The PDK used here is IHP SG13G2 with a modified .lib file: the timing, capacitance and power values were changed, while the .lef, .gds and wire RC files are unchanged. All results below are for the modified .lib, and differ from what the original PDK gives.

$ cat src/rtl/mem_bus_arbiter.sv
// Two-master (CPU / display fetcher) arbiter and address decoder for the data RAM and display register.
// Build option: define ARB_CPU_PRIO_EN for fixed CPU priority; the default is round-robin.
module mem_bus_arbiter #(
  parameter int RAM_AW  = 14,
  parameter int RAM_LAT = 1
) (
  input  logic              clk,
  input  logic              rst_n,
  input  logic              m0_req,
  input  logic              m0_we,
  input  logic [31:0]       m0_addr,
  input  logic [31:0]       m0_wdata,
  output logic              m0_ack,
  output logic [31:0]       m0_rdata,
  input  logic              m1_req,
  input  logic [31:0]       m1_addr,
  output logic              m1_ack,
  output logic [31:0]       m1_rdata,
  output logic              ram_en,
  output logic              ram_we,
  output logic [RAM_AW-1:0] ram_addr,
  output logic [31:0]       ram_wdata,
  input  logic [31:0]       ram_rdata,
  output logic              disp_we,
  output logic [31:0]       disp_data,
  output logic              bus_err
);

  typedef enum logic [1:0] {S_IDLE, S_ACCESS, S_WAIT, S_RESP} state_t;
  typedef enum logic [1:0] {KIND_RAM, KIND_DISP, KIND_ERR} kind_t;

  localparam int            CW       = (RAM_LAT > 1) ? $clog2(RAM_LAT) : 1;
  localparam logic [CW-1:0] CNT_LAST = CW'(RAM_LAT - 1);

  state_t        state_reg;
  kind_t         kind_reg;
  logic          grant_reg;
  logic          we_reg;
  logic          last_grant_reg;
  logic [CW-1:0] cnt_reg;

  logic          grant_next;
  logic          we_next;
  logic [31:0]   addr_next;
  kind_t         kind_next;

  always_comb begin
`ifdef ARB_CPU_PRIO_EN
    grant_next = ~m0_req;
`else
    grant_next = (m0_req && m1_req) ? ~last_grant_reg : m1_req;
`endif
    addr_next = grant_next ? m1_addr : m0_addr;
    // The fetcher has no write path, so a granted M1 is always a read.
    we_next   = ~grant_next & m0_we;
    if (addr_next[31:16] == 16'h0000)
      kind_next = KIND_RAM;
    else if (addr_next[31:2] == 30'h0000_4000)
      kind_next = KIND_DISP;
    else
      kind_next = KIND_ERR;
  end

  // Word accesses only: the byte offset plays no part in decode.
  logic unused_byte_offset;
  assign unused_byte_offset = ^addr_next[1:0];
`ifdef ARB_CPU_PRIO_EN
  logic unused_last_grant;
  assign unused_last_grant = last_grant_reg;
`endif

  always_ff @(posedge clk or negedge rst_n) begin
    if (!rst_n) begin
      state_reg      <= S_IDLE;
      kind_reg       <= KIND_RAM;
      grant_reg      <= 1'b0;
      we_reg         <= 1'b0;
      last_grant_reg <= 1'b1;
      cnt_reg        <= '0;
      m0_ack         <= 1'b0;
      m0_rdata       <= '0;
      m1_ack         <= 1'b0;
      m1_rdata       <= '0;
      ram_en         <= 1'b0;
      ram_we         <= 1'b0;
      ram_addr       <= '0;
      ram_wdata      <= '0;
      disp_we        <= 1'b0;
      disp_data      <= '0;
      bus_err        <= 1'b0;
    end else begin
      ram_en  <= 1'b0;
      ram_we  <= 1'b0;
      disp_we <= 1'b0;
      case (state_reg)
        S_IDLE: begin
          if (m0_req || m1_req) begin
            grant_reg <= grant_next;
            we_reg    <= we_next;
            kind_reg  <= kind_next;
            state_reg <= S_ACCESS;
            // Strobes are registered here so they are visible during ACCESS.
            if (kind_next == KIND_RAM) begin
              ram_en    <= 1'b1;
              ram_we    <= we_next;
              ram_addr  <= addr_next[RAM_AW+1:2];
              ram_wdata <= m0_wdata;
            end
            if (kind_next == KIND_DISP && we_next) begin
              disp_we   <= 1'b1;
              disp_data <= m0_wdata;
            end
          end
        end
        S_ACCESS: begin
          cnt_reg <= '0;
          if (kind_reg == KIND_RAM && !we_reg) begin
            state_reg <= S_WAIT;
          end else begin
            state_reg <= S_RESP;
            m0_ack    <= ~grant_reg;
            m1_ack    <= grant_reg;
            bus_err   <= (kind_reg == KIND_ERR);
          end
        end
        S_WAIT: begin
          if (cnt_reg == CNT_LAST) begin
            state_reg <= S_RESP;
            m0_ack    <= ~grant_reg;
            m1_ack    <= grant_reg;
            if (grant_reg)
              m1_rdata <= ram_rdata;
            else
              m0_rdata <= ram_rdata;
          end else begin
            cnt_reg <= cnt_reg + CW'(1);
          end
        end
        S_RESP: begin
          m0_ack         <= 1'b0;
          m1_ack         <= 1'b0;
          m0_rdata       <= '0;
          m1_rdata       <= '0;
          bus_err        <= 1'b0;
          last_grant_reg <= grant_reg;
          state_reg      <= S_IDLE;
        end
        default: state_reg <= S_IDLE;
      endcase
    end
  end

endmodule

$ cat config.mk
export PLATFORM = ihp-sg13g2
export DESIGN_NAME = mem_bus_arbiter
export DESIGN_NICKNAME = d
export VERILOG_FILES = /design/src/rtl/mem_bus_arbiter.sv
export SDC_FILE = /design/constraint.sdc
export NUM_CORES = 1
export LEC_CHECK = 0
export ABC_CLOCK_PERIOD_IN_PS = 1900
export BUFFER_PORTS_ARGS = -buffer_cell sg13g2_buf_2
export CORE_ASPECT_RATIO = 1.75
export CORE_MARGIN = 18
export CORE_UTILIZATION = 54
export DETAILED_ROUTE_END_ITERATION = 7
export HOLD_SLACK_MARGIN = 0.03
export LIB_FILES = /design/modified/sg13g2_stdcell_typ_1p20V_25C.lib
export PLACE_DENSITY = 0.87
export RECOVER_POWER = 100
export SKIP_LAST_GASP = 1
export SLEW_MARGIN = 30
export SYNTH_ARGS = -nofsm -noshare
export SYNTH_HDL_FRONTEND = slang
export SYNTH_SLANG_ARGS = --single-unit
$ cat constraint.sdc
create_clock -name clk -period 1.9 [get_ports clk]
set_input_delay 0.38 -clock clk [delete_from_list [all_inputs] [get_ports clk]]
set_output_delay 0.38 -clock clk [all_outputs]
set_load 0.02 [all_outputs]
$ cat ihp-sg13g2_excerpts/config.mk
# From ihp-sg13g2/config.mk (excerpt)
# The design's config.mk overrides what is set with ?=.
export DONT_USE_CELLS += \
sg13g2_lgcp_1 \
sg13g2_sighold \
sg13g2_slgcp_1 \
sg13g2_dfrbp_2
export CORE_MARGIN ?= 17.5
export PLACE_DENSITY ?= 0.65
export MIN_ROUTING_LAYER    ?= Metal2
export MAX_ROUTING_LAYER    ?= Metal5
$ cat ihp-sg13g2_excerpts/tech.lef
# From ihp-sg13g2/lef/sg13g2_tech.lef (excerpt)
LAYER Metal1
  TYPE ROUTING ;
  DIRECTION HORIZONTAL ;
  PITCH 0.42 ;
  WIDTH 0.16 ;
END Metal1
LAYER Metal2
  TYPE ROUTING ;
  DIRECTION VERTICAL ;
  PITCH 0.48 ;
  WIDTH 0.20 ;
END Metal2
LAYER Metal3
  TYPE ROUTING ;
  DIRECTION HORIZONTAL ;
  PITCH 0.42 ;
  WIDTH 0.20 ;
END Metal3
LAYER Metal4
  TYPE ROUTING ;
  DIRECTION VERTICAL ;
  PITCH 0.48 ;
  WIDTH 0.20 ;
END Metal4
LAYER Metal5
  TYPE ROUTING ;
  DIRECTION HORIZONTAL ;
  PITCH 0.42 ;
  WIDTH 0.20 ;
END Metal5
# From ihp-sg13g2/lef/sg13g2_stdcell.lef (excerpt)
SITE CoreSite
  CLASS CORE ;
  SIZE 0.48 BY 3.78 ;
END CoreSite
$ cat ihp-sg13g2_excerpts/setRC.tcl
# From ihp-sg13g2/setRC.tcl (excerpt)
# kohm/um and pF/um, for estimates until the routed wires are extracted.
set_layer_rc -layer Metal2 -resistance 2.53519E-03 -capacitance 1.69121E-04
set_layer_rc -layer Metal3 -resistance 1.54329E-03 -capacitance 1.82832E-04
set_layer_rc -layer Metal4 -resistance 6.31424E-04 -capacitance 1.66454E-04
set_layer_rc -layer Metal5 -resistance 6.84051E-04 -capacitance 8.57431E-05
set_wire_rc -signal -resistance 2.07259E-03 -capacitance 1.73072E-04
set_wire_rc -clock -resistance 2.48603E-03 -capacitance 1.44812E-04
$ cat ihp-sg13g2_excerpts/modified/cells.lib
/* modified .lib: these are not the original PDK's values */
/* Excerpt of the modified library that the flow read. It holds, for a selection of cell families,
   the type with the most instances after synthesis of run 1. Some cells of the worst setup path
   after synthesis of run 1 are included. Delay tables are given for some arcs of that path, cut to
   the rows and columns near its slews and loads. Where several tables fit an arc's edges, the
   slowest sets its delay; tables that set no delay on this path are left out. Further tables are
   examples, with their first few index points only. Everything else is left out. */
/* /design/modified/sg13g2_stdcell_typ_1p20V_25C.lib (modified) */
library (sg13g2_stdcell_typ_1p20V_25C) {
  delay_model : table_lookup;
  capacitive_load_unit (1,pf);
  leakage_power_unit : "1pW";
  time_unit : "1ns";
  voltage_unit : "1V";
  nom_voltage : 1.2;
  power_lut_template (POWER_7x7ds1) {
    variable_1 : input_transition_time;
    variable_2 : total_output_net_capacitance;
  }
  lu_table_template (TIMING_DELAY_7x7ds1) {
    variable_1 : input_net_transition;
    variable_2 : total_output_net_capacitance;
  }
  power_lut_template (passive_POWER_7x1ds1) {
    variable_1 : input_transition_time;
  }
  cell (sg13g2_a21oi_1) {
    area : 9.072;
    cell_leakage_power : 252.994;
    pin (Y) {
      direction : "output";
      function : "!((A1*A2)+B1)";
    }
    pin (A1) {
      direction : "input";
      capacitance : 0.00313448;
    }
    pin (A2) {
      direction : "input";
      capacitance : 0.00317147;
    }
    pin (B1) {
      direction : "input";
      capacitance : 0.00299342;
    }
  }
  cell (sg13g2_a22oi_1) {
    area : 10.8486;
    pin (Y) {
      direction : "output";
      function : "!((A1*A2)+(B1*B2))";
      timing () {
        related_pin : "A2";
        timing_sense : negative_unate;
        timing_type : combinational;
        when : "(A1 * B1)";
        cell_fall (TIMING_DELAY_7x7ds1) {
          index_1 ("0.0966, 0.174, 0.3294");
          index_2 ("0.001, 0.0234");
          values ( \
            "0.0840711, 0.193332", \
            "0.106047, 0.228278", \
            "0.137449, 0.286069" \
          );
        }
      }
    }
    pin (A1) {
      direction : "input";
      capacitance : 0.00322775;
    }
    pin (A2) {
      direction : "input";
      capacitance : 0.00321952;
    }
    pin (B1) {
      direction : "input";
      capacitance : 0.00315938;
    }
    pin (B2) {
      direction : "input";
      capacitance : 0.00313601;
    }
  }
  cell (sg13g2_and2_1) {
    area : 9.072;
    cell_leakage_power : 287.605;
    pin (X) {
      direction : "output";
      function : "(A*B)";
      timing () {
        related_pin : "A";
        timing_sense : positive_unate;
        timing_type : combinational;
        cell_rise (TIMING_DELAY_7x7ds1) {
          index_1 ("0.0186, 0.0966");
          index_2 ("0.001, 0.0234, 0.039");
          values ( \
            "0.0835348, 0.170203, 0.225269", \
            "0.124094, 0.211989, 0.266959" \
          );
        }
      }
    }
    pin (A) {
      direction : "input";
      capacitance : 0.0031782;
    }
    pin (B) {
      direction : "input";
      capacitance : 0.00317015;
    }
  }
  cell (sg13g2_buf_1) {
    area : 7.2576;
    cell_leakage_power : 287.927;
    pin (X) {
      direction : "output";
      function : "A";
    }
    pin (A) {
      direction : "input";
      capacitance : 0.00298767;
    }
  }
  cell (sg13g2_buf_16) {
    area : 45.36;
    pin (X) {
      direction : "output";
      function : "A";
      timing () {
        related_pin : "A";
        timing_sense : positive_unate;
        timing_type : combinational;
        cell_fall (TIMING_DELAY_7x7ds1) {
          index_1 ("0.0186, 0.0966");
          index_2 ("0.001, 0.3744");
          values ( \
            "0.0498671, 0.102352", \
            "0.079124, 0.132632" \
          );
        }
      }
    }
    pin (A) {
      direction : "input";
      capacitance : 0.0225059;
    }
  }
  cell (sg13g2_dfrbpq_1) {
    area : 48.9888;
    cell_leakage_power : 949.56;
    pin (Q) {
      direction : "output";
      function : "IQ";
      timing () {
        related_pin : "CLK";
        timing_sense : non_unate;
        timing_type : rising_edge;
        cell_rise (TIMING_DELAY_7x7ds1) {
          index_1 ("0.0186, 0.0966");
          index_2 ("0.001, 0.0234, 0.039");
          values ( \
            "0.146933, 0.208263, 0.24898", \
            "0.18225, 0.24412, 0.284946" \
          );
        }
      }
    }
    pin (CLK) {
      direction : "input";
      capacitance : 0.00321283;
      internal_power () {
        rise_power (passive_POWER_7x1ds1) {
          index_1 ("0.0186, 0.0966, 0.174");
          values ( \
            "0.00972118, 0.00938124, 0.00940447" \
          );
        }
      }
    }
    pin (D) {
      direction : "input";
      capacitance : 0.00164676;
    }
    pin (RESET_B) {
      direction : "input";
      capacitance : 0.00590053;
    }
    ff (IQ,IQN) {
      clear : "RESET_B'";
      clocked_on : "CLK";
      next_state : "D";
    }
  }
  cell (sg13g2_inv_1) {
    area : 5.4432;
    cell_leakage_power : 124.746;
    pin (Y) {
      direction : "output";
      function : "!(A)";
      timing () {
        related_pin : "A";
        timing_sense : negative_unate;
        timing_type : combinational;
        cell_rise (TIMING_DELAY_7x7ds1) {
          index_1 ("0.0186, 0.0966, 0.174");
          index_2 ("0.001, 0.0234");
          values ( \
            "0.0191252, 0.0789541", \
            "0.0370451, 0.118462", \
            "0.0459971, 0.149758" \
          );
        }
      }
    }
    pin (A) {
      direction : "input";
      capacitance : 0.00309685;
    }
  }
  cell (sg13g2_mux2_1) {
    area : 18.144;
    cell_leakage_power : 564.116;
    pin (X) {
      direction : "output";
      function : "(!S*A0)+(S*A1)";
      timing () {
        related_pin : "S";
        timing_sense : negative_unate;
        timing_type : combinational;
        when : "(A0 * !A1)";
        cell_rise (TIMING_DELAY_7x7ds1) {
          index_1 ("0.0186, 0.0966");
          index_2 ("0.001, 0.0234, 0.039");
          values ( \
            "0.104006, 0.166324, 0.205638", \
            "0.133977, 0.196388, 0.235715" \
          );
        }
      }
      internal_power () {
        related_pin : "S";
        rise_power (POWER_7x7ds1) {
          index_1 ("0.0186, 0.0966");
          index_2 ("0.001, 0.0234, 0.039");
          values ( \
            "0.008986, 0.0093628, 0.00939002", \
            "0.00889558, 0.00925326, 0.00931108" \
          );
        }
      }
    }
    pin (A0) {
      direction : "input";
      capacitance : 0.00294738;
    }
    pin (A1) {
      direction : "input";
      capacitance : 0.00305769;
    }
    pin (S) {
      direction : "input";
      capacitance : 0.00535333;
    }
  }
  cell (sg13g2_nand2_1) {
    area : 7.2576;
    cell_leakage_power : 181.99;
    pin (Y) {
      direction : "output";
      function : "!(A*B)";
      internal_power () {
        related_pin : "B";
        rise_power (POWER_7x7ds1) {
          index_1 ("0.0186, 0.0966, 0.174");
          index_2 ("0.001, 0.0234");
          values ( \
            "0.00174552, 0.00187754", \
            "0.00160901, 0.00175573", \
            "0.00171311, 0.00170054" \
          );
        }
      }
    }
    pin (A) {
      direction : "input";
      capacitance : 0.0040403;
    }
    pin (B) {
      direction : "input";
      capacitance : 0.00416937;
    }
  }
  cell (sg13g2_nand4_1) {
    area : 10.8864;
    pin (Y) {
      direction : "output";
      function : "!(A*B*C*D)";
      timing () {
        related_pin : "D";
        timing_sense : negative_unate;
        timing_type : combinational;
        cell_fall (TIMING_DELAY_7x7ds1) {
          index_1 ("0.0186, 0.0966");
          index_2 ("0.001, 0.0234, 0.039");
          values ( \
            "0.0829563, 0.26089, 0.383439", \
            "0.108794, 0.289985, 0.412895" \
          );
        }
      }
    }
    pin (A) {
      direction : "input";
      capacitance : 0.00401944;
    }
    pin (B) {
      direction : "input";
      capacitance : 0.00421448;
    }
    pin (C) {
      direction : "input";
      capacitance : 0.0042407;
    }
    pin (D) {
      direction : "input";
      capacitance : 0.00419908;
    }
  }
  cell (sg13g2_nor3_2) {
    area : 16.3296;
    pin (Y) {
      direction : "output";
      function : "!(A+B+C)";
      timing () {
        related_pin : "A";
        timing_sense : negative_unate;
        timing_type : combinational;
        cell_rise (TIMING_DELAY_7x7ds1) {
          index_1 ("0.0966, 0.174, 0.3294");
          index_2 ("0.001, 0.0468");
          values ( \
            "0.0749634, 0.238478", \
            "0.0867223, 0.25565", \
            "0.101541, 0.286614" \
          );
        }
      }
    }
    pin (A) {
      direction : "input";
      capacitance : 0.00783318;
    }
    pin (B) {
      direction : "input";
      capacitance : 0.00782245;
    }
    pin (C) {
      direction : "input";
      capacitance : 0.00757772;
    }
  }
  cell (sg13g2_nor4_1) {
    area : 10.8864;
    cell_leakage_power : 249.404;
    pin (Y) {
      direction : "output";
      function : "!(A+B+C+D)";
    }
    pin (A) {
      direction : "input";
      capacitance : 0.00406198;
    }
    pin (B) {
      direction : "input";
      capacitance : 0.00408408;
    }
    pin (C) {
      direction : "input";
      capacitance : 0.00404237;
    }
    pin (D) {
      direction : "input";
      capacitance : 0.00385232;
    }
  }
  cell (sg13g2_nor4_2) {
    area : 21.7728;
    pin (Y) {
      direction : "output";
      function : "!(A+B+C+D)";
      timing () {
        related_pin : "A";
        timing_sense : negative_unate;
        timing_type : combinational;
        cell_rise (TIMING_DELAY_7x7ds1) {
          index_1 ("0.0186, 0.0966");
          index_2 ("0.001, 0.0468");
          values ( \
            "0.0878512, 0.30503", \
            "0.107961, 0.325575" \
          );
        }
      }
    }
    pin (A) {
      direction : "input";
      capacitance : 0.00783208;
    }
    pin (B) {
      direction : "input";
      capacitance : 0.00777534;
    }
    pin (C) {
      direction : "input";
      capacitance : 0.007714;
    }
    pin (D) {
      direction : "input";
      capacitance : 0.0075262;
    }
  }
  cell (sg13g2_o21ai_1) {
    area : 9.072;
    cell_leakage_power : 169.698;
    pin (Y) {
      direction : "output";
      function : "!((A1+A2)*B1)";
      timing () {
        related_pin : "A1";
        timing_sense : negative_unate;
        timing_type : combinational;
        cell_rise (TIMING_DELAY_7x7ds1) {
          index_1 ("0.0186, 0.0966");
          index_2 ("0.001, 0.0234, 0.039");
          values ( \
            "0.0474575, 0.158775, 0.234999", \
            "0.0676973, 0.181783, 0.258207" \
          );
        }
      }
    }
    pin (A1) {
      direction : "input";
      capacitance : 0.00455159;
    }
    pin (A2) {
      direction : "input";
      capacitance : 0.00450981;
    }
    pin (B1) {
      direction : "input";
      capacitance : 0.004333;
    }
  }
  cell (sg13g2_or2_1) {
    area : 9.072;
    cell_leakage_power : 150.512;
    pin (X) {
      direction : "output";
      function : "(A+B)";
      timing () {
        related_pin : "A";
        timing_sense : positive_unate;
        timing_type : combinational;
        cell_rise (TIMING_DELAY_7x7ds1) {
          index_1 ("0.0186, 0.0966");
          index_2 ("0.001, 0.0234");
          values ( \
            "0.0411477, 0.0893089", \
            "0.0682772, 0.11682" \
          );
        }
      }
    }
    pin (A) {
      direction : "input";
      capacitance : 0.00259219;
    }
    pin (B) {
      direction : "input";
      capacitance : 0.00241198;
    }
  }
  cell (sg13g2_xor2_1) {
    area : 14.5152;
    cell_leakage_power : 255.047;
    pin (X) {
      direction : "output";
      function : "(A^B)";
      timing () {
        related_pin : "A";
        timing_sense : non_unate;
        timing_type : combinational;
        cell_rise (TIMING_DELAY_7x7ds1) {
          index_1 ("0.0186, 0.0966, 0.174");
          index_2 ("0.001, 0.0234");
          values ( \
            "0.0452192, 0.146814", \
            "0.0672515, 0.172301", \
            "0.0807345, 0.193755" \
          );
        }
      }
    }
    pin (A) {
      direction : "input";
      capacitance : 0.00683687;
    }
    pin (B) {
      direction : "input";
      capacitance : 0.00611138;
    }
  }
}
(results with the modified .lib)
* The excerpt's cells in the synthesized netlist of run 1 *
cells by type
  library cell                   count  area (sq um)
  dfrbpq_1                       155    7593.3
  nand2_1                        139    1008.8
  mux2_1                         92     1669.2
  a21oi_1                        65     589.7
  buf_1                          27     196.0
  nor4_1                         11     119.8
  inv_1                          8      43.5
  o21ai_1                        7      63.5
  a22oi_1                        6      65.1
  buf_16                         5      226.8
  nand4_1                        4      43.5
  and2_1                         3      27.2
  or2_1                          3      27.2
  nor4_2                         2      43.5
  nor3_2                         1      16.3
  xor2_1                         1      14.5
  types not in the excerpt (11)  30     352.0
  all cells                      559    12100.0

* Slew, load and delay along the worst setup path after synthesis of run 1 *
Ideal clock, no wire load.

start of the path
  kind = input port to flip-flop
  arrival at the input port = 0.3800 ns

arc by arc
  library cell  arc    edges       input transition (ns)  fanout  output load (pF)  arc delay (ns)
  nor4_2        A->Y   fall->rise  0.0000                 1       0.0044            0.0990
  nand4_1       D->Y   rise->fall  0.0780                 2       0.0124            0.1940
  nor3_2        A->Y   fall->rise  0.1718                 5       0.0167            0.1441
  a22oi_1       A2->Y  rise->fall  0.1158                 1       0.0111            0.1403
  buf_8         A->X   fall->fall  0.1039                 10      0.1203            0.1149
  buf_16        A->X   fall->fall  0.0486                 10      0.0530            0.0685
  mux2_1        S->X   fall->rise  0.0212                 1       0.0016            0.1068

at the end point
  arrival = 1.2476 ns
  data required time = 1.7891 ns
  setup slack = 0.5415 ns

(results with the modified .lib)
==> impl_metrics.ini, run 1 <==
[grt]
grt_first_pass_wirelength_um = 43700
grt_antenna_before_repair = 0
global_route.usage.metal2_pct = 28.6
top_usage_layer = Metal2
groute.usage.overall_pct = 11.5
use_metal3_pct = 18.0
pin_count_of_the_biggest_net_entering_global_routing = 17
gr-usage-metal4_pct = 0.297
grt_pass1_vias = 5695
grt.overflow.total = 0

[detailed_routing]
wirelength_metal2_um = 15300
drt_iter0_drc = 341
drt_first_pass_iters = 4
route.vias.total = 5501
post_drt_wl_per_cell_um = 32.3
avgViaCountPerCell = 5.94
metal3WireLength_um = 13800
route.antenna.remaining_nets = 0
aggregate_routed_wire_length_um = 29900
routed-wl-metal4_um = 846
drcViolationCount = 0

[critical_path]
cp-start-kind = flop
worst-endpoint-arrival_ps = 1890
setup.worst_path.class = reg -> reg
worst-path-max-fanout = 8
rr_worst_depth = 7
cp.required_ps = 2100
endpoint_class_of_the_critical_path = flop

[floorplanning]
core-area_sq_um = 22200
die-width_um = 149
ioPinCount = 281
nWellTaps = 0
design.die.area_sq_um = 34900
die_y_um = 234
std_cell_rows = 52
floorplan.initialDensity_pct = 54.6

[synth]
synth_seq_cells = 155
synthTopCellsByArea = dfrbpq_1 (63%), mux2_1 (14%), nand2_1 (8.3%), a21oi_1 (4.9%), buf_16 (1.9%)
synth.mux.area_fraction_pct = 13.8
main_combinational_cell_family_by_area_after_synthesis = multiplexers
synthDominantCellAreaShare_pct = 62.8
yosys.area_share.xor_xnor_pct = 0.120
syn-cell-area_sq_um = 12100
syn_inst = 559
synth_largest_area_cell = dfrbpq_1
mappedNetlistNets = 692
netlist-cell-type-count = 27
synth_compound_area_share_pct = 5.94
synth.yosys.seq_area_share_pct = 62.8
post_synth_and_or_nand_nor_area_fraction_pct = 12.6
syn_avg_cell_area_sq_um = 21.6
synth-warning-count = 1

[timing]
relSlewSlack_pct = 86.8
slew_violations = 0
final-hold-violation-count = 0
pins_over_their_fanout_limit = 1
max_slew.worst_pin.slew_ps = 330
fmax_ghz = 0.593
grt_setup_unrepaired = no
final.min_clock_period_ps = 1690
count_of_endpoints_failing_setup_in_the_final_report = 0
finalSetupTns_ps = 0
final.setup_skew_ps = 4.86
fin_crit_sh_pct = 88.8

[layout]
most_common_cell_after_layout_fill_and_taps_aside = buf_1
design_area_sq_um = 15900
flow.area_growth_from_synthesis_pct = 31.3
fin_nets = 1056
antenna_cells = 0
final_cell_mix = buf_1 (223), dfrbpq_1 (155), nand2_1 (139)
final_layout_size_suffix_gt1_share_pct = 19.9

[placed_design]
post_place_instance_area_sq_um = 14600
dp.final_hpwl_um = 23400
portBuffers = 276
place.gp.congestion = 0.606

[cts]
numClockSinks = 155
postCtsResizedCells = 0
cts_max_level = 5
cts_setup_buffers = 0
clk_transition_reported_paths_ps = 20
numCtsBuffers = 49
clk_path_buf_depth = 3
hold_buffers = 0
clock_latency_ps = 310
cts_tree = built
clk_root_buffer_cell = buf_8

[pwr]
cellLeakagePower_nw = 1220
power-per-cell-area_nw_per_um2 = 675
ir_worst_vdd_uv = 26000

[outcome]
failed_checks = max-fanout violations
outcome = finished, violations left

[worst_hold_path]
min_delay_path_depth = 3
timing.hold.worst.class = in -> reg

[flow_run]
max_cap_violations = 0
==> final timing paths <==
| path | startpoint | endpoint | slack [ps] |
|---|---|---|---|
| min in group asynchronous | rst_n | disp_data[12] | 450 |
| hold / removal | m0_addr[16] | ram_en | 240 |
| hold reg to reg | m0_ack | m0_ack | 280 |
| max in group asynchronous | rst_n | m1_rdata[10] | 900 |
| setup reg to reg | state_reg[0] | ram_wdata[20] | 210 |
| setup / recovery | state_reg[0] | ram_wdata[20] | 210 |
==> where the power goes <==
group / internal [W] / switching [W]
sequential: 0.00451 / 0.000216
combinational: 0.000609 / 0.00133
clock: 0.00278 / 0.00128
==> critical path, cell delays in order, from the launching register on <==
cell	delay (ps)
dfrbpq_1	230
nor2_1	180
nand4_1	300
nor3_2	190
a22oi_1	150
buf_1	180
buf_1	180
mux2_1	160
==> routing by layer <==
layer	vias up	part of all wire, %
Metal1	2778	-
Metal2	2561	51
Metal3	162	46
Metal4	0	2.8
Metal5	-	0
==> layout make-up <==
type                            count  area, sq um
Fill cell                        1017         6290
Multi-Input combinational cell    359         3930
Sequential cell                   155         7590
Clock buffer                       54         1550
Inverter                            8         43.5
Timing Repair Buffer              350         2770
==> cell families after synthesis <==
family / count (synthesis)
flip-flops: 155
AND/OR/NAND/NOR: 188
XOR/XNOR: 1
buffers and inverters: 45
multiplexers: 92
AO/OA/AOI/OAI: 78
==> synthesized netlist by cell type <==
cell        n
nor2_2      1
inv_1       8
a21oi_1    65
or2_1       3
nor4_2      2
nand2b_1    6
dfrbpq_1  155
nor2b_1     2
buf_1      27
and2_1      3
nor3_2      1
nand2_1   139
mux2_1     92
nor3_1      7
buf_8       4
o21ai_1     7
nor2_1      3
or3_1       1
or4_1       1
nor4_1     11
a22oi_1     6
nand3_1     2
xor2_1      1
buf_16      5
nand4_1     4
and4_1      2
buf_4       1
==> metrics by stage <==
step | cells | setup WS, ps | util (%) | hold slack (ps) | power (W)
finish | 926 | 213 | 71.6 | 237 | 0.0107
global route | 926 | 180 | 71.6 | 214 | 0.0111
CTS | 926 | 399 | 73.0 | 215 | 0.0108
detailed placement | 872 | 148 | 66.0 | 280 | 0.00672
global placement | 872 | 201 | 66.0 | 272 | 0.00665
floorplan | 559 | 542 | - | 271 | 0.00589
(Power assumes the default switching activity.)
==> inputs of run 2 (changes only) <==
--- a/config.mk
+++ b/config.mk
@@ -5,15 +5,15 @@
 export SDC_FILE = /design/constraint.sdc
 export NUM_CORES = 1
 export LEC_CHECK = 0
-export ABC_CLOCK_PERIOD_IN_PS = 1900
+export ABC_CLOCK_PERIOD_IN_PS = 1500
 export BUFFER_PORTS_ARGS = -buffer_cell sg13g2_buf_2
 export CORE_ASPECT_RATIO = 1.75
 export CORE_MARGIN = 18
-export CORE_UTILIZATION = 54
+export CORE_UTILIZATION = 45
 export DETAILED_ROUTE_END_ITERATION = 7
 export HOLD_SLACK_MARGIN = 0.03
 export LIB_FILES = /design/modified/sg13g2_stdcell_typ_1p20V_25C.lib
-export PLACE_DENSITY = 0.87
+export PLACE_DENSITY = 0.77
 export RECOVER_POWER = 100
 export SKIP_LAST_GASP = 1
 export SLEW_MARGIN = 30
==> constraint.sdc (replaced) <==
create_clock -name clk -period 1.5 [get_ports clk]
set_input_delay 0.3 -clock clk [delete_from_list [all_inputs] [get_ports clk]]
set_output_delay 0.3 -clock clk [all_outputs]
set_load 0.02 [all_outputs]
(results with the modified .lib)
==> run 2 against run 1 <==
  * The flow still finishes with violations (max-fanout violations)
  * Maximum frequency is 26% higher
  * Register-to-register slack worse by 50 ps
  * Via count is 2.2% lower
  * Combinational power is 23% higher
  * Largest cell class unchanged
  * Non-clock buffer count is 10 higher
  * Critical path depth is 1 higher
  * Setup slack worse by 54 ps
  * Critical path type unchanged
  * Worst hold slack worse by 80 ps
  * Clock-buffer cell count stayed put
  * Wire length is 4.0% lower
  * Clock skew is 0.69 ps lower
  * Cell count is 1.1% higher
==> impl_metrics.ini, run 2 (synthesized netlist as in run 1, its figures left out) <==
[detailed_routing]
drt_iter0_drc = 217
route.vias.total = 5381
drt_first_pass_iters = 5
wirelength_metal2_um = 13900
drcViolationCount = 0
routed-wl-metal4_um = 396
aggregate_routed_wire_length_um = 28800
post_drt_wl_per_cell_um = 30.7
avgViaCountPerCell = 5.75
route.antenna.remaining_nets = 0
metal3WireLength_um = 14500

[layout]
flow.area_growth_from_synthesis_pct = 32.3
final_cell_mix = buf_1 (225), dfrbpq_1 (155), nand2_1 (139)
antenna_cells = 0
fin_nets = 1066
nFillCells = 1399
multi_input_comb_area_sq_um = 3930
final_layout_size_suffix_gt1_share_pct = 20.5
seqCellArea_sq_um = 7590
most_common_cell_after_layout_fill_and_taps_aside = buf_1

[grt]
groute.usage.overall_pct = 9.60
grt_antenna_before_repair = 0
grt_pass1_vias = 5845
pin_count_of_the_biggest_net_entering_global_routing = 17
grt_first_pass_wirelength_um = 43200
grt.overflow.total = 0

[cts]
cts_max_level = 5
postCtsResizedCells = 0
cts_tree = built
clk_transition_reported_paths_ps = 20
clock_latency_ps = 310
hold_buffers = 0
clk_root_buffer_cell = buf_8
cts_setup_buffers = 0
numClockSinks = 155
numCtsBuffers = 49
clk_path_buf_depth = 3

[worst_hold_path]
min-delay-start = m0_addr[16]
hold-path-endpoint = ram_en
min_delay_path_depth = 3
timing.hold.worst.class = in -> reg

[floorplanning]
core-area_sq_um = 26600
floorplan.initialDensity_pct = 45.5
nWellTaps = 0
die-width_um = 160
design.die.area_sq_um = 40500
std_cell_rows = 57
ioPinCount = 281
die_y_um = 253

[critical_path]
crit_path_cell_trace = nor2_1, nand4_1, buf_1, nor3_2, a22oi_1, buf_4, buf_1, mux2_1
worst-endpoint-arrival_ps = 1540
cp_slowest_stage_delay_ps = 220
cp-start-kind = flop
cp_common_cell = buf_1
rr_worst_depth = 8
reg2reg_setup_slack_ps = 160
reg2reg_from = state_reg[1]
cp.required_ps = 1700
reg2reg_to = ram_wdata[15]
worst-path-max-fanout = 8
setup.worst_path.class = reg -> reg
endpoint_class_of_the_critical_path = flop
crit_slowest_cell = dfrbpq_1

[pwr]
power-per-cell-area_nw_per_um2 = 844
ir_worst_vdd_uv = 20700
cellLeakagePower_nw = 1860

[flow_run]
max_cap_violations = 0

[placed_design]
pre_cts_ws_ps = 20.0
place.gp.congestion = 0.638
portBuffers = 276
dp.final_hpwl_um = 23600

[outcome]
failed_checks = max-fanout violations
outcome = finished, violations left

[timing]
finalSetupTns_ps = 0
slew_violations = 0
grt_setup_unrepaired = no
final.min_clock_period_ps = 1340
postLayoutSetupSlackWorst_ps = 159
fmax_ghz = 0.746
max_slew.worst_pin.slew_ps = 254
final.setup_skew_ps = 4.16
relSlewSlack_pct = 89.9
count_of_endpoints_failing_setup_in_the_final_report = 0
final-hold-violation-count = 0
pins_over_their_fanout_limit = 1
fin_crit_sh_pct = 89.4
[run 2: worst max path at each step]
stage / from / endpoint / slack [ps] / cells after the start
floorplan: m0_addr[19] / ram_addr[0] / 220 / 7
global placement: m0_addr[19] / ram_addr[7] / 10 / 9
detailed placement: m0_addr[19] / ram_wdata[5] / 20 / 9
CTS: state_reg[1] / ram_wdata[5] / 240 / 8
global route: state_reg[1] / ram_wdata[15] / 80 / 8
finish: state_reg[1] / ram_wdata[15] / 160 / 8
[run 2: stage by stage]
step	power, W	instance area [sq um]	cells	utilization (%)	hold slack [ps]
4_1_cts	0.0137	16300	936	61.5	133
5_1_grt	0.0141	16000	936	60.2	132
3_3_place_gp	0.00845	14800	882	55.6	273
3_5_place_dp	0.00853	14800	882	55.6	281
6_report	0.0135	16000	936	60.2	156
2_1_floorplan	0.00746	12100	559	-	271
[run 2: final cells by class]
type                       count  share of cell area (%)
sequential                   155                    47.4
multi-input combinational    359                    24.5
timing repair buffer         360                    18.1
clock buffer                  54                    9.68
inverter                       8                   0.272
[run 2: power breakdown]
| part | internal, W | switching (W) |
|---|---|---|
| clock | 0.00352 | 0.00164 |
| sequential | 0.00571 | 0.000248 |
| combinational | 0.000782 | 0.00161 |
| total | 0.0100 | 0.00350 |
[run 2: worst max-delay path: cells and delay by family (launching register included)]
kind	cells	cell delay, ps
and+or+nand+nor	3	410
buffers and inverters	3	320
DFF	1	220
muxes	1	140
AOI/OAI and AO/OA	1	130
[run 2: routing by layer]
metal,vias to the layer above,global-route usage [%]
Metal3,89,16.8
Metal5,-,0
Metal2,2499,22.2
Metal4,2,0
Metal1,2791,-
==> inputs of run 3 (changes only) <==
--- a/config.mk
+++ b/config.mk
@@ -9,11 +9,11 @@
 export BUFFER_PORTS_ARGS = -buffer_cell sg13g2_buf_2
 export CORE_ASPECT_RATIO = 1.75
 export CORE_MARGIN = 18
-export CORE_UTILIZATION = 45
+export CORE_UTILIZATION = 25
 export DETAILED_ROUTE_END_ITERATION = 7
 export HOLD_SLACK_MARGIN = 0.03
 export LIB_FILES = /design/modified/sg13g2_stdcell_typ_1p20V_25C.lib
-export PLACE_DENSITY = 0.77
+export PLACE_DENSITY = 0.47
 export RECOVER_POWER = 100
 export SKIP_LAST_GASP = 1
 export SLEW_MARGIN = 30
(results with the modified .lib)
==> run 3 against run 2 <==
  * Non-clock buffer count increased by 6
  * Register-to-register slack improved by 30 ps
  * Clock power increased by 41%
  * The flow still finishes with violations (max-fanout violations)
  * Power increased by 16%
==> impl_metrics.ini, run 3 (synthesized netlist as in run 1, its figures left out) <==
[outcome]
outcome = finished, violations left
failed_checks = max-fanout violations

[flow_run]
max_cap_violations = 0

[detailed_routing]
post_drt_wl_per_cell_um = 35.0
drt_first_pass_iters = 4
wirelength_metal2_um = 17400
route.vias.total = 5344
routed-wl-metal4_um = 460
route.antenna.remaining_nets = 0
drcViolationCount = 0
drt_iter0_drc = 225
avgViaCountPerCell = 5.67
aggregate_routed_wire_length_um = 33000
highest-signal-layer = Metal4
metal3WireLength_um = 15100

[grt]
grt_pass1_vias = 5821
grt_antenna_before_repair = 0
grt_first_pass_wirelength_um = 47900
pin_count_of_the_biggest_net_entering_global_routing = 17
groute.usage.overall_pct = 6.79
grt.overflow.total = 0

[cts]
clock_latency_ps = 250
hold_buffers = 0
postCtsResizedCells = 0
clk_path_buf_depth = 3
clk_transition_reported_paths_ps = 20
cts_setup_buffers = 0
numClockSinks = 155
numCtsBuffers = 49
cts_max_level = 5
cts_tree = built
clk_root_buffer_cell = buf_16

[timing]
pins_over_their_fanout_limit = 1
final.min_clock_period_ps = 1310
max_slew.worst_pin.slew_ps = 320
fin_crit_sh_pct = 87.5
postLayoutSetupSlackWorst_ps = 188
grt_setup_unrepaired = no
final.setup_skew_ps = 7.29
count_of_endpoints_failing_setup_in_the_final_report = 0
final-hold-violation-count = 0
slew_violations = 0
fmax_ghz = 0.762
relSlewSlack_pct = 87.2
worst_hold_slack_ps = 223

[placed_design]
place.gp.congestion = 0.571
portBuffers = 276
post_place_instance_area_sq_um = 14900
pre_cts_ws_ps = -65.8
dp.final_hpwl_um = 27600

[floorplanning]
ioPinCount = 281
design.die.area_sq_um = 66200
nWellTaps = 0
floorplan.initialDensity_pct = 25.4
std_cell_rows = 76
core-area_sq_um = 47600
die_y_um = 327
die-width_um = 202

[critical_path]
crit_path_cell_trace = nor2_2, nand4_1, nor3_2, nand3_1, buf_4, buf_2, mux2_1
crit_slowest_cell = dfrbpq_1
setup.worst_path.class = reg -> reg
cp_slowest_stage_delay_ps = 220
worst-endpoint-arrival_ps = 1440
critical_path.n_buffers_inverters = 2
crit_family = simple AND/OR/NAND/NOR gates
endpoint_class_of_the_critical_path = flop
cp.required_ps = 1630
cp-start-kind = flop
worst-path-max-fanout = 8

[layout]
final_layout_size_suffix_gt1_share_pct = 21.0
design_area_sq_um = 16800
final_cell_mix = buf_1 (226), dfrbpq_1 (155), nand2_1 (139), buf_2 (139), mux2_1 (92)
fin_nets = 1072
flow.area_growth_from_synthesis_pct = 38.7
antenna_cells = 0
most_common_cell_after_layout_fill_and_taps_aside = buf_1

[pwr]
power.share.combinational_pct = 15.9
internal_power_w = 0.0118
power.clock.fraction_pct = 46.2
ir_worst_vdd_uv = 22600
seq_power_share_pct = 38.0
power-per-cell-area_nw_per_um2 = 936
power_switching_share_pct = 25.1
report.power.total_w = 0.0157
cellLeakagePower_nw = 5020
net-switching-power_w = 0.00393

[worst_hold_path]
timing.hold.worst.class = in -> reg
## run 3: cell types whose count changed in the layout (fill, tap and decap cells not counted), sizes merged
cell	previous run	this run
buf	414	420
## run 3: power groups by stage
stage	Clock, W	Sequential (W)	Combinational (W)
floorplan	0	0.00622	0.00123
global placement	0	0.00600	0.00267
detailed placement	0	0.00601	0.00269
CTS	0.00732	0.00599	0.00269
global route	0.00753	0.00602	0.00277
finish	0.00725	0.00596	0.00249
## run 3: through the flow
| stage | utilization (%) | setup TNS [ps] | instances |
|---|---|---|---|
| 2_1_floorplan | - | 0 | 559 |
| 3_3_place_gp | 31.3 | -750 | 888 |
| 3_5_place_dp | 31.3 | -1080 | 888 |
| 4_1_cts | 36.0 | 0 | 942 |
| 5_1_grt | 35.3 | 0 | 942 |
| 6_report | 35.3 | 0 | 942 |
## run 3: per-layer routing
layer	GRT usage, %	vias up
Metal5	0	-
Metal4	0	0
Metal3	10.8	52
Metal2	17.1	2482
Metal1	-	2810
## run 3: final timing paths
| check | slack (ps) | end | start | depth (start not counted) |
|---|---|---|---|---|
| setup / recovery | 190 | disp_data[1] | state_reg[1] | 7 |
| hold / removal | 220 | m1_rdata[28] | ram_rdata[28] | 3 |
| setup reg to reg | 190 | disp_data[1] | state_reg[1] | 7 |
| hold reg to reg | 280 | m0_ack | m0_ack | 2 |
| max in group asynchronous | 460 | disp_data[28] | rst_n | 4 |
| min in group asynchronous | 510 | disp_data[31] | rst_n | 2 |
## run 3: layout make-up
class                      instances  area, sq um
clock buffer                      54         2270
sequential                       155         7590
inverter                           8         43.5
timing repair buffer             366         2940
multi-input combinational        359         3930
fill                            3087        30800
## run 3: worst reg2reg max path, stage by stage (launching register included)
cell	delay, ps
dfrbpq_1	220
nor2_2	100
nand4_1	200
nor3_2	140
nand3_1	150
buf_4	120
buf_2	130
mux2_1	130
